File: src/rtl/usb_nrzi_tx.sv
// usb_nrzi_tx: USB LS/FS line driver with SYNC, NRZI, bit stuffing, EOP and underrun abort
module usb_nrzi_tx #(
   parameter int SYNC_EN    = 1,
   parameter int STUFF_LEN  = 6,
   parameter int SE0_CYCLES = 2
) (
   input  logic clk,
   input  logic rst_L,
   input  logic data_bit,
   input  logic data_valid,
   input  logic data_start,
   input  logic data_end,
   output logic ready,
   output logic d_p,
   output logic d_m,
   output logic sending,
   output logic underrun
);
   typedef enum logic [2:0] {IDLE, SYNC, DATA, STUFF, EOP_SE0, EOP_J} state_t;
   localparam logic [1:0] J = 2'b10, K = 2'b01, SE0 = 2'b00;
   localparam logic [3:0] STUFF_MAX = 4'(STUFF_LEN);
   localparam logic [2:0] SE0_LAST = 3'(SE0_CYCLES - 1);
   state_t state, state_n;
   logic [1:0] line, line_n, tog;
   logic [3:0] ones_cnt, ones_n, ones_inc;
   logic [2:0] sync_cnt, sync_n, se0_cnt, se0_n;
   logic end_pending, end_n, underrun_n;
   assign tog = line == J ? K : J;
   assign ones_inc = ones_cnt + 4'd1;
   assign ready = state == DATA;
   assign d_p = line[1];
   assign d_m = line[0];
   always_comb begin
      state_n = state;
      line_n = J;
      ones_n = ones_cnt;
      sync_n = sync_cnt;
      se0_n = se0_cnt;
      end_n = end_pending;
      underrun_n = 1'b0;
      case (state)
         IDLE: if (data_valid && data_start) begin
            state_n = SYNC_EN != 0 ? SYNC : DATA;
            ones_n = 4'd0;
         end
         SYNC: begin
            line_n = sync_cnt == 3'd7 ? line : tog;
            sync_n = sync_cnt == 3'd7 ? 3'd0 : sync_cnt + 3'd1;
            ones_n = sync_cnt == 3'd7 ? 4'd1 : 4'd0;
            state_n = sync_cnt == 3'd7 ? DATA : SYNC;
         end
         DATA: begin
            // an underrun holds the line for one symbol, then closes the packet
            line_n = data_valid && !data_bit ? tog : line;
            ones_n = data_valid && data_bit ? ones_inc : 4'd0;
            underrun_n = !data_valid;
            end_n = data_end;
            state_n = !data_valid ? EOP_SE0 :
                      data_bit && ones_inc == STUFF_MAX ? STUFF :
                      data_end ? EOP_SE0 : DATA;
         end
         STUFF: begin
            line_n = tog;
            ones_n = 4'd0;
            end_n = 1'b0;
            state_n = end_pending ? EOP_SE0 : DATA;
         end
         EOP_SE0: begin
            line_n = SE0;
            se0_n = se0_cnt == SE0_LAST ? 3'd0 : se0_cnt + 3'd1;
            state_n = se0_cnt == SE0_LAST ? EOP_J : EOP_SE0;
         end
         EOP_J: state_n = IDLE;
         default: state_n = IDLE;
      endcase
   end
   always_ff @(posedge clk or negedge rst_L) begin
      if (!rst_L) begin
         state <= IDLE;
         line <= J;
         sending <= 1'b0;
         underrun <= 1'b0;
         ones_cnt <= 4'd0;
         sync_cnt <= 3'd0;
         se0_cnt <= 3'd0;
         end_pending <= 1'b0;
      end else begin
         state <= state_n;
         line <= line_n;
         sending <= state != IDLE;
         underrun <= underrun_n;
         ones_cnt <= ones_n;
         sync_cnt <= sync_n;
         se0_cnt <= se0_n;
         end_pending <= end_n;
      end
   end
endmodule
File: config.mk
export PLATFORM = asap7
export DESIGN_NAME = usb_nrzi_tx
export DESIGN_NICKNAME = d
export VERILOG_FILES = /design/src/rtl/usb_nrzi_tx.sv
export SDC_FILE = /design/constraint.sdc
export NUM_CORES = 1
export LEC_CHECK = 0
export ABC_AREA = 1
export BUFFER_PORTS_ARGS = -buffer_cell BUFx2_ASAP7_75t_R
export CAP_MARGIN = 0
export CORE_MARGIN = 0.5
export CORE_UTILIZATION = 53
export CORNER = TC
export DETAILED_ROUTE_END_ITERATION = 8
export PLACE_DENSITY = 0.77
export SLEW_MARGIN = 20
export SYNTH_ARGS = -nofsm -noshare
export SYNTH_HDL_FRONTEND = slang
export SYNTH_SLANG_ARGS = --single-unit
File: constraint.sdc
# times in ps, capacitances in fF
create_clock -name clk -period 210 [get_ports clk]
set_input_delay 42 -clock clk [delete_from_list [all_inputs] [get_ports clk]]
set_output_delay 42 -clock clk [all_outputs]
set_load 5 [all_outputs]
==> results.cfg, run 1 <==
[die]
die_y_um = 6.66
fp.dieW_um = 6.66
core_area_um2 = 30.3
io_pins = 11
initial_core_util_pct = 56.1
rows = 20
dieArea_um2 = 44.4

[status]
violations = negative setup slack
run_status = complete, but fails checks

[route]
antenna_left = 0
drt_iter0_markers = 4
drt_pass1_iterations = 2
via_per_inst = 5.39
routedWlPerCell_um = 1.31
drcViolationCount = 0
num_vias = 1062
wirelength_um = 258

[yosys]
syn_area_um2 = 17.0
yosys_warnings = 1
synth_seq_area_share_pct = 40.1
synth_top_area_share_pct = 40.1
syn_inst = 118
async_flop_share_pct = 100
syn_avg_cell_area_um2 = 0.144
ys_types = 27
synth_area_leaders = DFFASRHQNx1 (40%), NOR2x1 (9.3%), OAI21x1 (7.5%)
synth_seq_cells = 18
synth_common_cells = DFFASRHQNx1 (18), NOR2x1 (18), INVx1 (16)
synth_ff_type = DFFASRHQNx1
synth_top_area_cell = DFFASRHQNx1

[power]
total_power_w = 0.000515
vdd.ir_drop.worst_mv = 11.9
p_int_w = 0.000279
seq_power_share_pct = 30.9
p_clk_share_pct = 8.6
p_per_area_nw_per_um2 = 24900
comb_power_share_pct = 60.4
leakage_nw = 14.6
p_sw_share_pct = 46.0
p_switching_w = 0.000237

[finish]
nNetsFinal = 165
fin_cells = 197
diodes = 0
post-route-util_pct = 68.4
drive_gt1_share_pct = 31.2
finalInstanceArea_um2 = 20.7
nFillCells = 176
area_delta_synth_final_pct = 22.0

[placement]
place_area_um2 = 19.8
hpwl_um = 196
port_buffers = 10
placedCellCount = 189
gp_congestion = 0.481

[critical_path]
start_kind = register
crit_fanout = 6
reg2reg_from = state[2]
critical_path_required_ps = 242
cp.arrival_ps = 258
endpoint_kind = register
crit_type = register to register
reg2reg_to = sync_cnt[0]
regToRegSetupSlack_ps = -15
rr_worst_depth = 6

[sta]
hold_violations = 0
min_period_over_period_pct = 107
worst_pin_slew_ps = 86.3
fin_skew_ps = 4.01
setup_ws_ps = -15.5
rsz0062_at_grt = yes
setup_tns_ps = -110
drv_slew = 0
max_clock_freq_mhz = 4440
period_minus_slack_ps = 225
relSlewSlack_pct = 73.0
setup_viol = 15

[clocking]
cts_buffers = 3
cts_sinks = 18
cts_tree = done
ctsHoldBuffers = 0
clk_latency_ps = 45
clk_path_buf_depth = 2
cts_max_level = 1
clk_pin_slew_worst_paths_ps = 30
cts_root_buffer = BUFx2

[grt]
grt_pass1_wl_um = 459
grt_max_degree = 19
grt-ovfl-total = 0
grt_pass1_vias = 1095
grt_usage_pct = 8.27

[min_path]
hold_path_class = primary input to async pin

[flow_run]
maxCapViolations = 0
-- how the worst max path moves through the flow --
stage                              to  slack [ps]     start
after CTS                       ready         -16  state[2]
after global routing            ready         -21  state[2]
after floorplan               line[0]           5  state[2]
final                     sync_cnt[0]         -15  state[2]
after detailed placement      line[1]          -2  state[1]
after global placement    sync_cnt[0]           2  state[1]
-- cells by family after synthesis --
group | count (synthesis) | synth area share [%]
buf+inv | 21 | 8.15
other cells | 1 | 0.257
xor+xnor | 6 | 5.66
flops | 18 | 40.1
compound gates | 22 | 15.0
simple gates | 50 | 30.8
-- power by group through the flow --
stage	Combinational [W]	Sequential [W]	Clock (W)
floorplan	0.000251	0.000155	0
global placement	0.000281	0.000162	0
detailed placement	0.000283	0.000164	0
CTS	0.000306	0.000159	0.0000458
global route	0.000325	0.000162	0.0000482
finish	0.000311	0.000159	0.0000445
-- state kept, by name, indices dropped and copies added, names as in the netlist --
register / flops
sending: 1
ones_cnt: 4
end_pending: 1
sync_cnt: 3
state: 3
underrun: 1
se0_cnt: 3
line: 2
-- critical path: stages, from the launching register on --
cell and delay (ps):
DFFASRHQNx1 65, BUFx6f 23, BUFx3 27, NAND2x2 21, NOR2x2 16, BUFx3 25
XOR2x2 33
-- placed cells by master (no fill, tap or decap) --
master       instances
NOR3x1               1
BUFx3               12
OR2x2                1
OA21x2               1
OR3x1                2
AND2x2               4
NAND2x1             10
TIEHIx1             18
NOR2x2               1
AOI22x1              1
BUFx2               11
OAI21x1             11
BUFx4f               1
DFFASRHQNx1         18
AOI21x1              4
NOR3x2               1
AND2x4               1
OAI22x1              2
AO21x1               3
INVx1               15
AND3x1               3
NAND3x1              2
XNOR2x2              3
BUFx6f               2
XOR2x2               3
INVx2                2
NAND3x2              1
NAND2x2              5
NOR2x1              18
-- per-layer routing --
layer	global-route usage, %	wire length, um	vias up
M1	-	-	425
M2	19.0	93	581
M3	17.4	140	49
M4	1.95	20	7
M5	2.20	4	0
M6	0	0	0
M7	0	0	-
-- layout make-up --
| type | count | area (um^2) | share of cell area [%] |
|---|---|---|---|
| clock buffers | 3 | 0.219 | 1.05 |
| inverters | 17 | 0.773 | 3.73 |
| multi-input cells | 78 | 8.92 | 43.0 |
| flip-flops and latches | 18 | 6.82 | 32.9 |
| well taps | 40 | 1.17 | 5.63 |
| tie cells | 18 | 0.787 | 3.80 |
| repair buffers | 23 | 2.04 | 9.85 |
-- per-stage QoR --
| step | setup slack [ps] | hold slack, ps |
|---|---|---|
| after floorplan | 5.04 | 15.3 |
| after global placement | 2.28 | 55.8 |
| after detailed placement | -2.24 | 56.0 |
| after CTS | -15.6 | 1.52 |
| after global routing | -21.1 | 0.341 |
| final | -15.5 | 0.567 |
-- repair_timing --
action,CTS,global route
setup buffers,5,0
cloned,0,0
endpoints found under the hold margin,0,0
gates resized for setup,4,3
pin swaps,3,0
setup endpoints to repair,4,17
No activity file was read; power rests on OpenSTA's default activity.
==> inputs of run 2 (changes only) <==
BUFFER_PORTS_ARGS = unset   (was -buffer_cell BUFx2_ASAP7_75t_R)
CORE_UTILIZATION = 56   (was 53)
DONT_BUFFER_PORTS = 1   (was unset)
==> run 2 against run 1 <==
The run still ends with negative setup slack unresolved. Hold slack gained 3.9 ps. Sequential cell count is the same. Combinational power grew 12%. Largest power group unchanged. Clock skew grew 1.6 ps. Non-clock buffer count grew 2. First-iteration DRC count is the same. Via count grew 3.7%. Largest cell class unchanged. Register-to-register slack gained 9 ps. Power grew 10%. Global-route usage grew 0.10 points.
==> results.cfg, run 2 (synthesis results as in run 1) <==
[route]
num_vias = 1101
m3_length_um = 148
wirelength_um = 273
drt_pass1_iterations = 2
antenna_left = 0
routedWlPerCell_um = 1.37
m2_length_um = 94
drcViolationCount = 0
wl_m4_um = 25
via_per_inst = 5.51
drt_iter0_markers = 4

[clocking]
cts_max_level = 1
cts_sinks = 18
clk_path_buf_depth = 2
clk_latency_ps = 46
cts_tree = done
clk_pin_slew_worst_paths_ps = 33
cts_buffers = 3
cts_root_buffer = BUFx2

[die]
rows = 20
core_area_um2 = 29.5
dieArea_um2 = 42.4
initial_core_util_pct = 57.7
fp.dieW_um = 6.51
io_pins = 11
die_y_um = 6.51

[grt]
grt_pass1_wl_um = 440
grt-ovfl-total = 0
grt_usage_pct = 8.37
use_m2_pct = 19.2
grt_pass1_vias = 1006
use_m4_pct = 2.40
grt_busiest_layer = M2
use_m3_pct = 17.5
grt_max_degree = 19

[placement]
gp_congestion = 0.505
hpwl_um = 195
place_area_um2 = 19.1
dpl_worst_slack_ps = 4.60
port_buffers = 0

[sta]
max_clock_freq_mhz = 4620
period_minus_slack_ps = 217
fin_skew_ps = 5.61
hold_violations = 0
worst_pin_slew_ps = 77.1
setup_viol = 5
min_period_over_period_pct = 103
setup_ws_ps = -6.65
rsz0062_at_grt = yes
relSlewSlack_pct = 75.9
drv_slew = 0

[status]
violations = negative setup slack
run_status = complete, but fails checks

[critical_path]
critPathTopFamily = buffers and inverters
crit_chain = BUFx6f, BUFx3, NAND2x2, NOR2x2, BUFx6f, XOR2x2
regToRegSetupSlack_ps = -7
crit_cells = 6
reg2reg_to = sync_cnt[0]
endpoint_kind = register
crit_type = register to register
endpoint = sync_cnt[0]
path_common_cell = BUFx6f
reg2reg_from = state[2]
crit_start = state[2]
start_kind = register
cp.arrival_ps = 245
critical_path_required_ps = 238
slowest_delay_ps = 66
cp_num_buf_inv = 3
rr_worst_depth = 6
crit_fanout = 5
crit_path_top_delay_cell = DFFASRHQNx1

[power]
vdd.ir_drop.worst_mv = 14.3
leakage_nw = 16.4
p_per_area_nw_per_um2 = 26200

[finish]
drive_gt1_share_pct = 35.0
regMostFlops = ones_cnt
final_cell_mix = DFFASRHQNx1 (18), TIEHIx1 (18), NOR2x1 (16), INVx1 (13), BUFx3 (12)
nNetsFinal = 167
finalInstanceArea_um2 = 21.7
area_delta_synth_final_pct = 27.8
diodes = 0
nFillCells = 145
largest_reg_flops = 4

[flow_run]
maxCapViolations = 0

[min_path]
hold_path_class = primary input to register
run 2: worst min path at each step:
stage | from | to | slack, ps | cells past startpoint
after detailed placement | rst_L | line[1] | 17 | 0
final | data_bit | ones_cnt[0] | 4 | 2
after global routing | data_bit | ones_cnt[0] | 3 | 2
after CTS | data_valid | underrun | 0.8 | 2
after floorplan | rst_L | line[1] | 15 | 0
after global placement | rst_L | line[1] | 17 | 0
run 2: what timing repair did:
item | in CTS | in global routing
hold buffers | 3 | 2
pin swaps | 4 | 13
endpoints found under the hold margin | 19 | 5
endpoints found under the setup margin | 1 | 13
setup buffers | 6 | 6
resized for setup | 8 | 9
run 2: final cells by class:
cell class / count / area, um^2 / area share, %
well taps: 40 / 1.17 / 5.37
flip-flops and latches: 18 / 6.82 / 31.4
multi-input cells: 78 / 9.16 / 42.1
inverters: 17 / 0.816 / 3.76
tie cells: 18 / 0.787 / 3.62
repair buffers: 25 / 2.58 / 11.9
clock buffers: 4 / 0.394 / 1.81
run 2: through the flow:
stage | utilization, % | hold WS, ps | cells | power, W | setup TNS [ps]
after floorplan | - | 15.3 | 135 | 0.000406 | 0
after global placement | 64.9 | 17.2 | 179 | 0.000433 | 0
after detailed placement | 64.9 | 17.3 | 179 | 0.000435 | 0
after CTS | 69.9 | 0.774 | 192 | 0.000531 | -16.1
after global routing | 73.8 | 3.13 | 200 | 0.000588 | -73.3
final | 73.8 | 4.46 | 200 | 0.000568 | -21.6
run 2: metal layers:
layer,vias to the layer above,share of wire [%]
M5,0,1.8
M4,8,9.2
M1,430,-
M2,600,34
M7,-,0
M3,63,54
M6,0,0
run 2: report_power, final:
part,total [W],switching [W],internal (W)
registers,0.000159,0.0000299,0.000129
clock network,0.0000614,0.0000308,0.0000307
logic,0.000348,0.000189,0.000159
==> inputs of run 3 (changes only) <==
CELL_PAD_IN_SITES_DETAIL_PLACEMENT = 1   (was unset)
CELL_PAD_IN_SITES_GLOBAL_PLACEMENT = 1   (was unset)
CORE_UTILIZATION = 45   (was 56)
PLACE_DENSITY = unset   (was 0.77)
PLACE_DENSITY_LB_ADDON = 0.1   (was unset)
==> run 3 against run 2 <==
The run still ends with negative setup slack unresolved. Sequential power hardly changed. Utilization down 14 points. Final cell count increased by 2.0%. Sequential cell count stayed put. Setup slack gained 1.8 ps. Critical endpoint is now ready.
==> results.cfg, run 3 (synthesis results as in run 1) <==
[clocking]
cts_root_buffer = BUFx2
clk_path_buf_depth = 2
cts_max_level = 1
clk_latency_ps = 45
cts_tree = done
clk_pin_slew_worst_paths_ps = 31
cts_sinks = 18
cts_buffers = 3

[route]
drcViolationCount = 0
routedWlPerCell_um = 1.44
via_per_inst = 5.23
wirelength_um = 293
drt_pass1_iterations = 2
num_vias = 1066
drt_iter0_markers = 14
antenna_left = 0

[status]
violations = negative setup slack
run_status = complete, but fails checks

[critical_path]
slowest_delay_ps = 63
critical_path_required_ps = 168
crit_path_top_delay_cell = DFFASRHQNx1
rr_worst_depth = 7
cp.arrival_ps = 173
critPathTopFamily = flip-flops
crit_chain = BUFx6f, INVx2, NAND3x2, INVx3
cp_num_buf_inv = 3
endpoint_kind = primary output
crit_type = register to primary output
start_kind = register
crit_cells = 4
crit_fanout = 2

[grt]
grt_max_degree = 19
grt-ovfl-total = 0
grt_pass1_vias = 1067
grt_pass1_wl_um = 495
grt_usage_pct = 8.23

[finish]
area_delta_synth_final_pct = 28.4
nFillCells = 258
drive_gt1_share_pct = 35.0
largest_reg_flops = 4
post-route-util_pct = 60.2
fin_cells = 204
nNetsFinal = 167
diodes = 0
final_cell_mix = DFFASRHQNx1 (18), TIEHIx1 (18), NOR2x1 (16), INVx1 (13), BUFx3 (12)
regMostFlops = ones_cnt

[power]
p_per_area_nw_per_um2 = 26200
vdd.ir_drop.worst_mv = 5.83
total_power_w = 0.000572
leakage_nw = 16.3

[sta]
period_minus_slack_ps = 215
worst_pin_slew_ps = 81.8
rsz0062_at_grt = yes
relSlewSlack_pct = 74.4
drv_slew = 0
min_period_over_period_pct = 102
setup_ws_ps = -4.86
fin_skew_ps = 3.59
max_clock_freq_mhz = 4650
hold_violations = 0
setup_viol = 2

[placement]
gp_congestion = 0.493
placedCellCount = 184
port_buffers = 0
hpwl_um = 228

[min_path]
whs_path_depth = 3
hold_path_class = primary input to register

[die]
rows = 22
initial_core_util_pct = 46.9
fp.dieW_um = 7.15
die_y_um = 7.15
io_pins = 11
dieArea_um2 = 51.1
core_area_um2 = 36.2

[flow_run]
maxCapViolations = 0
## run 3: cell count changes in the layout (fill, tap and decap cells not counted)
cell | previous run | this run
AND2x2 | 2 | 3
AND2x4 | 3 | 2
BUFx2 | 8 | 9
BUFx6f | 8 | 6
BUFx12f | 0 | 1
## run 3: timing repair
item	in CTS	in global routing
endpoints found under the hold margin	22	10
setup endpoints to repair	5	12
resized for setup	9	9
setup buffers	8	2
pin swaps	7	12
hold buffers	3	3
## run 3: final cells by class
class / instances / area (um^2) / share of cell area [%]
clock buffer: 4 / 0.394 / 1.80
inverter: 17 / 0.816 / 3.74
multi-input combinational: 78 / 9.10 / 41.7
sequential: 18 / 6.82 / 31.3
tap: 44 / 1.28 / 5.88
tie: 18 / 0.787 / 3.61
timing repair buffer: 25 / 2.62 / 12.0
## run 3: where the power goes
group	internal (W)	total, W	leakage (nW)	switching, W
registers	0.000129	0.000160	2.92	0.0000304
logic	0.000163	0.000350	12.9	0.000187
clock network	0.0000307	0.0000619	0.443	0.0000312
total	0.000323	0.000572	16.3	0.000249
## run 3: worst min-delay path, stage by stage
cell and delay, ps:
OAI21x1 8, NOR2x1 11, OAI21x1 8
## run 3: routing by layer
layer  vias up  part of all wire, %  wire, um  track usage [%]
M5           0                  2.7         8             3.82
M3          35                   54       158             16.8
M1         430                    -         -                -
M2         594                   37       109             17.7
M4           7                  5.8        17             2.01
M7           -                    0         0                0
M6           0                    0         0                0
## run 3: final timing paths
path,start,end,slack (ps)
max,state[1],ready,-5
min,data_valid,state[2],4
max reg2reg,state[0],ones_cnt[0],-0.3
min reg2reg,end_pending,end_pending,62
max in group asynchronous,rst_L,line[1],150
min in group asynchronous,rst_L,line[0],15
## run 3: per-stage QoR
stage	setup TNS [ps]	setup slack [ps]	hold slack, ps	instance area (um^2)
CTS	-6.71	-5.46	0.111	20.9
global placement	-3.47	-1.75	16.5	19.3
global route	-47.6	-14.2	0.306	21.8
finish	-5.11	-4.86	3.96	21.8
detailed placement	-15.4	-7.11	16.8	19.3
floorplan	0	5.04	15.3	17.7
